File: config.mk
export PLATFORM = asap7
export DESIGN_NAME = comp_event_ctrl
export DESIGN_NICKNAME = d
export VERILOG_FILES = /design/src/rtl/comp_event_ctrl.sv
export SDC_FILE = /design/constraint.sdc
export NUM_CORES = 1
export LEC_CHECK = 0
export BUFFER_PORTS_ARGS = -buffer_cell BUFx2_ASAP7_75t_R
export CAP_MARGIN = 20
export CORE_AREA = 1 1 7.3 7.5
export CORNER = BC
export DETAILED_ROUTE_END_ITERATION = 10
export DIE_AREA = 0 0 8.3 8.5
export GPL_ROUTABILITY_DRIVEN = 1
export PLACE_DENSITY = 0.65
export SYNTH_ARGS = -nofsm -noshare
export SYNTH_HDL_FRONTEND = slang
export SYNTH_SLANG_ARGS = --single-unit
File: constraint.sdc
# times in ps, capacitances in fF
create_clock -name SYSCLK -period 360 [get_ports SYSCLK]
set_input_delay 72 -clock SYSCLK [delete_from_list [all_inputs] [get_ports SYSCLK]]
set_output_delay 72 -clock SYSCLK [all_outputs]
set_load 1 [all_outputs]
File: src/rtl/comp_event_ctrl.sv
// Comparator event qualifier: N-sample zone qualification, sticky W1C trip flags, registered IRQ.
// Optional overflow tracking is built when COMP_EVT_OVF_EN is defined; otherwise evt_ovf_out is 2'b00.
module comp_event_ctrl #(
  parameter int CNT_W = 4
) (
  input  logic             SYSCLK,
  input  logic             SYSRST,
  input  logic             comp_en_reg,
  input  logic             comp_osr_signal,
  input  logic             comp_low_signal,
  input  logic             comp_high_signal,
  input  logic [CNT_W-1:0] evt_cnt_reg,
  input  logic [1:0]       evt_ie_reg,
  input  logic [1:0]       evt_clr,
  output logic [1:0]       evt_flag_out,
  output logic [1:0]       evt_zone_out,
  output logic [1:0]       evt_ovf_out,
  output logic             evt_irq
);

  localparam logic [2:0] IDLE      = 3'd0;
  localparam logic [2:0] INRANGE   = 3'd1;
  localparam logic [2:0] LOW_Q     = 3'd2;
  localparam logic [2:0] HIGH_Q    = 3'd3;
  localparam logic [2:0] LOW_TRIP  = 3'd4;
  localparam logic [2:0] HIGH_TRIP = 3'd5;

  logic [2:0]       state, state_next;
  logic [CNT_W-1:0] cnt, cnt_next, cnt_inc, cnt_sel, n_eff;
  logic [1:0]       trip_entry;
  logic [1:0]       flag_next;

  // A programmed count of zero behaves as a single-sample qualification.
  assign n_eff   = (evt_cnt_reg == '0) ? CNT_W'(1) : evt_cnt_reg;
  assign cnt_inc = (cnt < n_eff) ? cnt + CNT_W'(1) : cnt;

  always_comb begin
    state_next = state;
    cnt_next   = cnt;
    cnt_sel    = '0;
    if (!comp_en_reg) begin
      state_next = IDLE;
      cnt_next   = '0;
    end else if (state == IDLE) begin
      state_next = INRANGE;
    end else if (comp_osr_signal) begin
      if (comp_high_signal) begin
        if (state != HIGH_TRIP) begin
          cnt_sel    = (state == HIGH_Q) ? cnt_inc : CNT_W'(1);
          cnt_next   = cnt_sel;
          state_next = (cnt_sel >= n_eff) ? HIGH_TRIP : HIGH_Q;
        end
      end else if (comp_low_signal) begin
        if (state != LOW_TRIP) begin
          cnt_sel    = (state == LOW_Q) ? cnt_inc : CNT_W'(1);
          cnt_next   = cnt_sel;
          state_next = (cnt_sel >= n_eff) ? LOW_TRIP : LOW_Q;
        end
      end else begin
        state_next = INRANGE;
        cnt_next   = '0;
      end
    end
  end

  // Flags are set only on the transition into a trip state, never per sample.
  assign trip_entry[0] = (state_next == LOW_TRIP)  && (state != LOW_TRIP);
  assign trip_entry[1] = (state_next == HIGH_TRIP) && (state != HIGH_TRIP);
  assign flag_next     = (evt_flag_out & ~evt_clr) | trip_entry;

  always_ff @(posedge SYSCLK or posedge SYSRST) begin
    if (SYSRST) begin
      state        <= IDLE;
      cnt          <= '0;
      evt_flag_out <= 2'b00;
      evt_irq      <= 1'b0;
    end else begin
      state        <= state_next;
      cnt          <= cnt_next;
      evt_flag_out <= flag_next;
      evt_irq      <= |(evt_flag_out & evt_ie_reg);
    end
  end

  assign evt_zone_out = (state == LOW_TRIP)  ? 2'b01 :
                        (state == HIGH_TRIP) ? 2'b10 : 2'b00;

`ifdef COMP_EVT_OVF_EN
  logic [1:0] ovf_set;

  // A repeat trip counts as overflow only if its flag survives this cycle's clear.
  assign ovf_set = trip_entry & evt_flag_out & ~evt_clr;

  always_ff @(posedge SYSCLK or posedge SYSRST) begin
    if (SYSRST) begin
      evt_ovf_out <= 2'b00;
    end else begin
      evt_ovf_out <= (evt_ovf_out & ~evt_clr) | ovf_set;
    end
  end
`else
  assign evt_ovf_out = 2'b00;
`endif

endmodule

Yosys cells after proc, flatten, opt, wreduce, memory -nomap -nowiden
Cells that the tools add are included.

Flip-flop bits (word level): 10. Latch bits: 0. Memory bits (writable): 0. Bits in read-only memories: 0. Input bits: 14. Word-level logic and storage cells: 52. Memories kept: 0.

Add/sub/neg operators: 1. Multipliers: 0. Div/mod/pow operators: 0. Order comparisons: 3. Equality and inequality tests: 12. Shift-type cells: 0. Muxes and demuxes: 22. Bitwise gates (word level): 4. Reductions and logical operators: 6.

Operators with widths (count): 4-bit 2-to-1 mux (11); 3-bit 2-to-1 mux (9); 3-bit equality test, second input constant (4); 4-bit greater-or-equal comparator (2); 3-bit by 2-bit equality test with 1-bit output, second input constant (2); 3-bit != test, second input constant (2); 4-bit by 1-bit adder with 4-bit output, second input constant (1); 2-bit AND (2); 4-bit logical NOT (1); 4-bit < comparator (1); 2-bit 2-to-1 mux (2); 4-bit by 2-bit != test with 1-bit output, second input constant (1); 4-bit AND reduction (1); 3-bit logical NOT (1); 3-bit by 2-bit != test with 1-bit output, second input constant (1); 1-bit logical AND (2); 2-bit by 1-bit != test with 1-bit output, second input constant (1); 2-bit != test, second input constant (1); 2-bit NOT (1); 2-bit OR (1); 2-bit OR reduction (1).

Depth between registers and ports, before layout
Gate-level depths: netlist (run 1).

Depth after elaboration: 16. Depth in mapped cells: 10.

Worst setup path after synthesis (run 1)
OpenSTA, ideal clock, no wires.

Path kind: in2reg. From: input evt_cnt_reg[3]. To: register evt_flag_out[0]. Library setup time: 15.4 ps. Arrival: 287.4 ps. Data required time: 344.6 ps. Setup slack: 57.2 ps. Cell stages on the path: 10. Buffers on the path: 1. Cells stage by stage: BUFx6f > XNOR2x1 > NOR3x2 > OR3x2 > XNOR2x1 > OA221x2 > OA211x2 > OA31x2 > OR3x1 > OAI22x1.

Cells in the longest elaborated chain, start to end: 16. Elaborated cells between the ends (all ways): 20. Classes of those cells: order compare: 3; eq/ne: 1; mux: 13; bitwise: 1; reduce/logical: 2.

RTL lines: start: declaration (line 12) `input logic [CNT_W-1:0] evt_cnt_reg,`; 4-bit logical NOT (line 34) `assign n_eff = (evt_cnt_reg == '0) ? CNT_W'(1) : evt_cnt_reg;`; 4-bit 2-to-1 mux * (line 34); 4-bit < comparator (line 35) `assign cnt_inc = (cnt < n_eff) ? cnt + CNT_W'(1) : cnt;`; 4-bit 2-to-1 mux (line 35); 4-bit 2-to-1 mux (line 55) `cnt_sel = (state == LOW_Q) ? cnt_inc : CNT_W'(1);`; 4-bit greater-or-equal comparator (line 57) `state_next = (cnt_sel >= n_eff) ? LOW_TRIP : LOW_Q;`; 3-bit 2-to-1 mux (line 57); 3-bit 2-to-1 mux (line 54) `if (state != LOW_TRIP) begin`; 3-bit 2-to-1 mux (line 53) `end else if (comp_low_signal) begin`; 3-bit 2-to-1 mux * (line 47) `if (comp_high_signal) begin`; 3-bit 2-to-1 mux * (line 46) `end else if (comp_osr_signal) begin`; 3-bit 2-to-1 mux * (line 44) `end else if (state == IDLE) begin`; 3-bit 2-to-1 mux * (line 41) `if (!comp_en_reg) begin`; 3-bit equality test * (line 67) `assign trip_entry[0] = (state_next == LOW_TRIP) && (state != LOW_TRIP);`; 1-bit logical AND * (line 67); 2-bit OR * (line 69) `assign flag_next = (evt_flag_out & ~evt_clr) | trip_entry;`; net flag_next[0] (line 31) `logic [1:0] flag_next;`; end signal: assignment (line 80) `evt_flag_out <= flag_next;`; end: declaration (line 15) `output logic [1:0] evt_flag_out,`.

The timed path passes the listed nets; every way through them passes the cells marked *. A chain may end at the register's enable or synchronous reset.

Worst setup path in the final report (run 1)
From: register cnt[2]. To: register evt_flag_out[0].

Cells in the longest elaborated chain, start to end: 14. Elaborated cells between the ends (all ways): 19. Classes of those cells: add/sub: 1; order compare: 3; eq/ne: 1; mux: 12; bitwise: 1; reduce/logical: 1.

RTL lines: start: declaration (line 29) `logic [CNT_W-1:0] cnt, cnt_next, cnt_inc, cnt_sel, n_eff;`; start signal: assignment (line 79) `cnt <= cnt_next;`; 4-bit by 1-bit adder with 4-bit output / 4-bit < comparator (equally long branches) (line 35); 4-bit 2-to-1 mux * (line 35); 4-bit 2-to-1 mux (line 55); 4-bit greater-or-equal comparator (line 57); 3-bit 2-to-1 mux (line 57); 3-bit 2-to-1 mux (line 54); 3-bit 2-to-1 mux (line 53); 3-bit 2-to-1 mux * (line 47); 3-bit 2-to-1 mux * (line 46); 3-bit 2-to-1 mux * (line 44); 3-bit 2-to-1 mux * (line 41); 3-bit equality test * (line 67); 1-bit logical AND * (line 67); 2-bit OR * (line 69); net flag_next[0] (line 31).

Marks and branches as above.

==> results.json, run 1 <==
{
  "ys_warn_count": 1,
  "num_vias": 1367,
  "cellPowerDensity_nw_per_um2": 5070,
  "cts_buffers": 3,
  "ctsHoldBuffers": 0,
  "rsz0062_at_grt": "false",
  "cts_htree_levels": 1,
  "worst_hold_slack_ps": 39.4,
  "crit_path_start_kind": "flip-flop",
  "areaGrowthSynthToFinish_pct": 14.9,
  "hp-class": "reg2reg",
  "reg2reg_depth": 9,
  "yosys.area.top_type_share": 0.224,
  "dr.first_iter.drc_count": 37,
  "required_ps": 374,
  "die_h_um": 8.50,
  "final_core_util": 0.500,
  "hpwl_um": 289,
  "min_period_ps": 307,
  "period_share": 0.853,
  "dp.cells": 205,
  "arrival_ps": 321,
  "min_from": "evt_flag_out[0]",
  "p_leak_nw": 10.2,
  "routed-wl-m4_um": 27,
  "num_rows": 23,
  "finalPower_mw": 0.0986,
  "maxSlewHeadroom": 0.792,
  "tightest_slew_ps": 66.5,
  "die_area_sq_um": 70.6,
  "layout_setup_ws_ps": 53.1,
  "io_pins": 21,
  "routed_via_density": 6.57,
  "synth_area_per_cell_sq_um": 0.122,
  "finalHoldViolations": 0,
  "yosysMostFrequentCell": "INVx1",
  "ys_types": 34,
  "p_sw_mw": 0.0391,
  "grt_pass1_vias": 1280,
  "die_x_um": 8.30,
  "start_util": 0.435,
  "layout.nets": 178,
  "detail-route-antenna-nets": 0,
  "grt_max_degree": 11,
  "crit_fanout": 8,
  "grt_usage": 0.0648,
  "maxSlewViolCount": 0,
  "netlist_area_sq_um": 16.9,
  "clock_sinks": 10,
  "ff2ff_setup_slack_ps": 53,
  "seq_area_frac_synth": 0.224,
  "finalSetupViolCount": 0,
  "min_path_cells": 1,
  "wire_per_inst_um": 1.67,
  "post-cts-setup-buffers": 0,
  "drt-m2-wl_um": 125,
  "synth_flop_cell": "DFFASRHQNx1",
  "final_cells": 208,
  "clkPwrFrac": 0.243,
  "dr_wl_m3_um": 176,
  "synth_area_leaders": "DFFASRHQNx1 22%, OA31x2 6.5%, OR3x1 5.7%",
  "outcome": "completed",
  "rr_startpoint": "cnt[2]",
  "pwr-share-comb": 0.436,
  "sw_frac_of_total": 0.396,
  "finalClockSkew_ps": 1.68,
  "drive_above_1_share": 0.383,
  "r2r-end": "evt_flag_out[0]",
  "hold_path_end": "evt_flag_out[0]",
  "synth_cells": 139,
  "grt_overflow": 0,
  "synth-seq-cells": 10,
  "io_buffers": 18,
  "clockRootBuffer": "BUFx2",
  "drv_cap": 0,
  "post_cts_resize_count": 0,
  "drt-pass1-iter-count": 2,
  "clk_path_buf_depth": 2,
  "place.gp.congestion": 0.486,
  "clock_latency_ps": 28,
  "antenna_cells": 0,
  "synth.largest_area_cell": "DFFASRHQNx1",
  "synth_common_cells": "19 x INVx1, 11 x OR3x1, 10 x DFFASRHQNx1, 9 x OA21x2",
  "setup_tns_ps": 0,
  "totalWireLength_um": 348,
  "core_sq_um": 38.9,
  "clock.fmax_mhz": 3260,
  "end_kind": "flip-flop",
  "crit_type": "reg2reg",
  "placed_cell_area_sq_um": 19.2,
  "final_area_sq_um": 19.4,
  "internal_power_mw": 0.0595,
  "drc": 0,
  "vdd_ir_drop_max_uv": 1680,
  "tritoncts": "built",
  "p_seq_frac": 0.321,
  "pre_cts_ws_ps": 34.5,
  "clkTransAtPathRegs_ps": 13,
  "grt_pass1_wl_um": 584,
  "fillers": 218,
  "async_flop_share": 1.00
}
[power by group through the flow]
stage / Sequential [mW] / Combinational, mW / Clock, mW
after global routing: 0.0318 / 0.0449 / 0.0259
after global placement: 0.0322 / 0.0426 / 0
after floorplan: 0.0312 / 0.0368 / 0
after CTS: 0.0316 / 0.0428 / 0.0245
after detailed placement: 0.0323 / 0.0427 / 0
final: 0.0317 / 0.0429 / 0.0240
[how the worst max path moves through the flow]
stage	from	end	depth (start not counted)	slack [ps]
after floorplan	evt_cnt_reg[3]	evt_flag_out[0]	10	57
after global placement	evt_cnt_reg[3]	evt_flag_out[0]	10	37
after detailed placement	evt_cnt_reg[3]	evt_flag_out[0]	10	34
after CTS	cnt[2]	evt_flag_out[0]	9	54
after global routing	cnt[2]	evt_flag_out[0]	9	44
final	cnt[2]	evt_flag_out[0]	9	53
[cells by family after synthesis]
kind of cell / count (synthesis) / synth area share
AND/OR/NAND/NOR: 53 / 0.300
AO/OA/AOI/OAI: 44 / 0.345
buffers and inverters: 27 / 0.0956
flip-flops: 10 / 0.224
XOR/XNOR: 3 / 0.0310
other: 2 / 0.00517
[routing by layer]
layer  share of wire  track usage
M7                 0            0
M6                 0            0
M5             0.052       0.0141
M4             0.078       0.0179
M3              0.51        0.135
M2              0.36        0.146
[flip-flops by register name, indices dropped and copies added (netlist names)]
| name | flops |
|---|---|
| evt_flag_out | 2 |
| cnt | 4 |
| state | 3 |
| evt_irq | 1 |
[layout by cell type (no fill, tap or decap), types with 3 or more instances in the layout]
cell type	instances
AND2x2	5
AND3x1	6
AND4x1	3
AO21x1	8
BUFx2	21
DFFASRHQNx1	10
INVx1	19
NAND2x1	7
NOR2x1	8
OA211x2	8
OA21x2	9
OA31x2	5
OAI22x1	3
OR2x2	6
OR3x1	11
TIEHIx1	10
XNOR2x1	3
[final cells by class]
type | instances | area, sq um | share of cell area
clock buffer | 3 | 0.219 | 0.0112
inverter | 19 | 0.831 | 0.0427
timing repair buffer | 18 | 1.31 | 0.0675
tap | 46 | 1.34 | 0.0690
sequential | 10 | 3.79 | 0.195
tie | 12 | 0.525 | 0.0270
multi-input combinational | 100 | 11.4 | 0.588
[worst max-delay path: stages (launching register included)]
cell and delay, ps:
DFFASRHQNx1 67, XNOR2x1 33, NOR3x2 23, OR3x2 32
XNOR2x1 21, OA221x2 29, OA211x2 23, OA31x2 22
OR3x1 26, OAI22x1 13
Note: power is estimated with default switching activity, not from simulation.
==> run 2: changes to the inputs <==
CTS_BUF_LIST = BUFx16f_ASAP7_75t_R   (was not set)
==> run 2 against run 1 <==
  * Cell area grew 3.8%
  * Via count grew 1.5%
  * Combinational power is essentially flat
  * Register-to-register slack is essentially flat
  * Count of clock-buffer cells in the layout is the same
  * Global-route usage grew 0.17 points
  * Hold slack gained 1.4 ps
  * Non-clock buffer count is the same
  * Critical endpoint unchanged
  * Highest routed layer unchanged
==> results.json, run 2 (synthesis gave the netlist of run 1 again) <==
{
  "outcome": "completed",
  "path_buf_inv": 0,
  "setup_tns_ps": 0,
  "die_x_um": 8.30,
  "cts_htree_levels": 1,
  "finalHoldViolations": 0,
  "required_ps": 372,
  "cts_buffers": 3,
  "detail-route-antenna-nets": 0,
  "r2r-end": "evt_flag_out[0]",
  "min_path_cells": 1,
  "final_cells": 208,
  "m4_usage": 0.0197,
  "drive_above_1_share": 0.383,
  "min_period_ps": 306,
  "areaGrowthSynthToFinish_pct": 19.3,
  "hold_path_end": "evt_flag_out[1]",
  "drt-pass1-iter-count": 4,
  "clk_path_buf_depth": 2,
  "maxSlewHeadroom": 0.791,
  "cellPowerDensity_nw_per_um2": 8430,
  "cp_top_family": "compound AO/OA/AOI/OAI gates",
  "min_from": "evt_flag_out[1]",
  "final_core_util": 0.519,
  "regMostFlops": "cnt",
  "top_usage_layer": "M2",
  "grt_pass1_vias": 1284,
  "ff2ff_setup_slack_ps": 54,
  "die_area_sq_um": 70.6,
  "final_cell_mix": "19 x INVx1, 18 x BUFx2, 11 x OR3x1, 10 x DFFASRHQNx1, 10 x TIEHIx1",
  "drv_cap": 0,
  "grtUsagem3": 0.137,
  "grt_use_m2": 0.150,
  "dr.first_iter.drc_count": 26,
  "tritoncts": "built",
  "reg2reg_depth": 9,
  "max_stage_delay_ps": 65,
  "num_vias": 1388,
  "crit_fanout": 8,
  "worst_hold_slack_ps": 40.8,
  "drc": 0,
  "grt_overflow": 0,
  "clockRootBuffer": "BUFx16f",
  "start_util": 0.435,
  "wire_per_inst_um": 1.71,
  "grt_max_degree": 11,
  "place.gp.congestion": 0.486,
  "grt_pass1_wl_um": 591,
  "io_pins": 21,
  "hpwl_um": 289,
  "layout_commonest_cell": "INVx1",
  "grt_usage": 0.0665,
  "critPathSlowestCell": "DFFASRHQNx1",
  "period_share": 0.851,
  "dp.cells": 205,
  "rr_startpoint": "cnt[2]",
  "crit_path_start_kind": "flip-flop",
  "clock.fmax_mhz": 3260,
  "finalPower_mw": 0.170,
  "post_cts_resize_count": 0,
  "layout.nets": 178,
  "largest_register_ff_count": 4,
  "core_sq_um": 38.9,
  "finalClockSkew_ps": 0.831,
  "totalWireLength_um": 356,
  "crit_path_frequent_cell": "XNOR2x1",
  "p_leak_nw": 11.0,
  "ctsHoldBuffers": 0,
  "crit_type": "reg2reg",
  "rsz0062_at_grt": "false",
  "clock_sinks": 10,
  "maxSlewViolCount": 0,
  "routed_via_density": 6.67,
  "clkTransAtPathRegs_ps": 6,
  "clock_latency_ps": 27,
  "post-cts-setup-buffers": 0,
  "arrival_ps": 318,
  "vdd_ir_drop_max_uv": 4330,
  "tightest_slew_ps": 66.9,
  "path_cells": "XNOR2x1, NOR3x2, OR3x2, XNOR2x1, OA221x2, OA211x2, OA31x2, OR3x1, OAI22x1",
  "top_regs": "cnt x4, state x3, evt_flag_out x2",
  "num_rows": 23,
  "finalSetupViolCount": 0,
  "hp-class": "reg2reg",
  "antenna_cells": 0,
  "end_kind": "flip-flop",
  "die_h_um": 8.50,
  "io_buffers": 18
}
-- run 2: cell count changes in the layout (fill, tap and decap cells not counted) --
cell / previous run / this run
BUFx2: 21 / 18
BUFx16f: 0 / 3
-- run 2: routing by layer --
| metal | vias to the layer above | wire length (um) |
|---|---|---|
| M4 | 19 | 29 |
| M1 | 520 | - |
| M6 | 0 | 0 |
| M5 | 0 | 18 |
| M2 | 764 | 126 |
| M3 | 85 | 181 |
| M7 | - | 0 |
-- run 2: worst max path at each step --
stage,start,end,slack [ps],cells past startpoint
3_3_place_gp,evt_cnt_reg[3],evt_flag_out[0],37,10
2_1_floorplan,evt_cnt_reg[3],evt_flag_out[0],57,10
6_report,cnt[2],evt_flag_out[0],54,9
4_1_cts,cnt[2],evt_flag_out[0],54,9
5_1_grt,cnt[2],evt_flag_out[0],45,9
3_5_place_dp,evt_cnt_reg[3],evt_flag_out[0],34,10
-- run 2: power by group --
group | total [mW] | internal [mW] | switching, mW | leakage [nW]
Combinational | 0.0430 | 0.0198 | 0.0232 | 9.01
Clock | 0.0952 | 0.0757 | 0.0196 | 0.978
Sequential | 0.0320 | 0.0288 | 0.00325 | 1.03
Total | 0.170 | 0.124 | 0.0460 | 11.0
-- run 2: area by class of cell --
type	instances	area (sq um)
inverters	19	0.831
fillers	219	18.7
well taps	46	1.34
tie cells	12	0.525
repair buffers	18	1.31
flip-flops and latches	10	3.79
multi-input cells	100	11.4
clock buffers	3	0.962
-- run 2: metrics by stage --
| step | setup WS, ps | area, sq um |
|---|---|---|
| global placement | 37.1 | 19.2 |
| CTS | 54.4 | 20.2 |
| finish | 53.6 | 20.2 |
| global route | 45.1 | 20.2 |
| floorplan | 57.2 | 17.4 |
| detailed placement | 34.5 | 19.2 |
==> run 3: changes to the inputs <==
CORE_AREA = 1 1 6.6 6.8   (was 1 1 7.3 7.5)
DIE_AREA = 0 0 7.6 7.8   (was 0 0 8.3 8.5)
MAX_ROUTING_LAYER = M5   (was not set)
PLACE_DENSITY = 0.79   (was 0.65)
==> run 3 against run 2 <==
  * Combinational power about the same
  * Critical path type unchanged
  * Sequential cell count is the same
  * Maximum frequency is 0.48% higher
  * Largest power group unchanged
  * Critical endpoint unchanged
==> results.json, run 3 (synthesis gave the netlist of run 1 again) <==
{
  "outcome": "completed",
  "final_area_sq_um": 20.1,
  "p_sw_mw": 0.0462,
  "arrival_ps": 317,
  "top_regs": "cnt x4, state x3, evt_flag_out x2",
  "drt-pass1-iter-count": 3,
  "routed-wl-m4_um": 36,
  "finalSetupViolCount": 0,
  "dr_wl_m3_um": 178,
  "clkTransAtPathRegs_ps": 6,
  "wire_per_inst_um": 1.65,
  "core_sq_um": 31.5,
  "start_util": 0.537,
  "totalWireLength_um": 337,
  "dr.first_iter.drc_count": 15,
  "drive_above_1_share": 0.383,
  "layout_setup_ws_ps": 55.1,
  "regMostFlops": "cnt",
  "clock.fmax_mhz": 3280,
  "layout.nets": 178,
  "post_cts_resize_count": 0,
  "layout_commonest_cell": "INVx1",
  "maxSlewViolCount": 0,
  "hp-class": "reg2reg",
  "num_rows": 21,
  "die_h_um": 7.80,
  "sw_frac_of_total": 0.271,
  "tightest_slew_ps": 66.9,
  "antenna_cells": 0,
  "min_period_ps": 305,
  "crit_type": "reg2reg",
  "end_kind": "flip-flop",
  "internal_power_mw": 0.124,
  "ctsHoldBuffers": 0,
  "clkPwrFrac": 0.559,
  "die_area_sq_um": 59.3,
  "pre_cts_ws_ps": 35.4,
  "io_buffers": 18,
  "detail-route-antenna-nets": 0,
  "finalHoldViolations": 0,
  "grt_pass1_wl_um": 554,
  "clock_latency_ps": 27,
  "place.gp.congestion": 0.554,
  "worst_hold_slack_ps": 39.9,
  "final_core_util": 0.637,
  "crit_fanout": 8,
  "hpwl_um": 278,
  "finalClockSkew_ps": 0.688,
  "maxSlewHeadroom": 0.791,
  "tritoncts": "built",
  "cellPowerDensity_nw_per_um2": 8490,
  "p_seq_frac": 0.188,
  "cts_htree_levels": 1,
  "final_cell_mix": "19 x INVx1, 18 x BUFx2, 11 x OR3x1, 10 x DFFASRHQNx1, 10 x TIEHIx1",
  "areaGrowthSynthToFinish_pct": 18.6,
  "grt_max_degree": 11,
  "finalPower_mw": 0.170,
  "grt_overflow": 0,
  "drt-m2-wl_um": 107,
  "rsz0062_at_grt": "false",
  "num_vias": 1364,
  "die_x_um": 7.60,
  "drv_cap": 0,
  "final_cells": 204,
  "pwr-share-comb": 0.253,
  "crit_path_start_kind": "flip-flop",
  "dp.cells": 201,
  "drc": 0,
  "routed_via_density": 6.69,
  "largest_register_ff_count": 4,
  "required_ps": 372,
  "io_pins": 21,
  "setup_tns_ps": 0,
  "p_leak_nw": 11.0,
  "placed_cell_area_sq_um": 19.1,
  "period_share": 0.847,
  "grt_pass1_vias": 1222,
  "clockRootBuffer": "BUFx16f",
  "vdd_ir_drop_max_uv": 10400,
  "clk_path_buf_depth": 2,
  "clock_sinks": 10,
  "post-cts-setup-buffers": 0,
  "grt_usage": 0.0946,
  "cts_buffers": 3
}
## run 3: cell counts in the layout (fill, tap and decap cells not counted)
No cell type changed its count.
## run 3: worst max-delay path, stage by stage, from the launching register on
cell         delay [ps]
DFFASRHQNx1          66
XNOR2x1              32
NOR3x2               22
OR3x2                32
XNOR2x1              21
OA221x2              29
OA211x2              23
OA31x2               22
OR3x1                26
OAI22x1              13
## run 3: final timing paths
check                                start              end  slack (ps)  depth (start not counted)
setup / recovery                    cnt[2]  evt_flag_out[0]          55                          9
hold / removal             evt_flag_out[1]  evt_flag_out[1]          40                          1
setup reg to reg                    cnt[2]  evt_flag_out[0]          55                          9
hold reg to reg            evt_flag_out[1]  evt_flag_out[1]          40                          1
max in group asynchronous           SYSRST         state[2]         291                          2
min in group asynchronous           SYSRST           cnt[2]          58                          2
## run 3: power by group through the flow
| stage | Clock (mW) | Combinational, mW | Sequential, mW |
|---|---|---|---|
| 6_report | 0.0953 | 0.0432 | 0.0320 |
| 4_1_cts | 0.0959 | 0.0429 | 0.0319 |
| 3_5_place_dp | 0 | 0.0427 | 0.0322 |
| 3_3_place_gp | 0 | 0.0423 | 0.0322 |
| 2_1_floorplan | 0 | 0.0368 | 0.0312 |
| 5_1_grt | 0.0977 | 0.0449 | 0.0322 |
## run 3: per-layer routing
| metal | part of all wire | vias up | global-route usage |
|---|---|---|---|
| M2 | 0.32 | 726 | 0.144 |
| M3 | 0.53 | 94 | 0.166 |
| M7 | 0 | - | - |
| M5 | 0.045 | 0 | 0.0138 |
| M6 | 0 | 0 | - |
| M4 | 0.11 | 22 | 0.0255 |
| M1 | - | 522 | - |
## run 3: layout make-up
class	count	area (sq um)
Clock buffer	3	0.962
Fill cell	177	11.5
Inverter	19	0.831
Multi-Input combinational cell	100	11.4
Sequential cell	10	3.79
Tap cell	42	1.22
Tie cell	12	0.525
Timing Repair Buffer	18	1.31
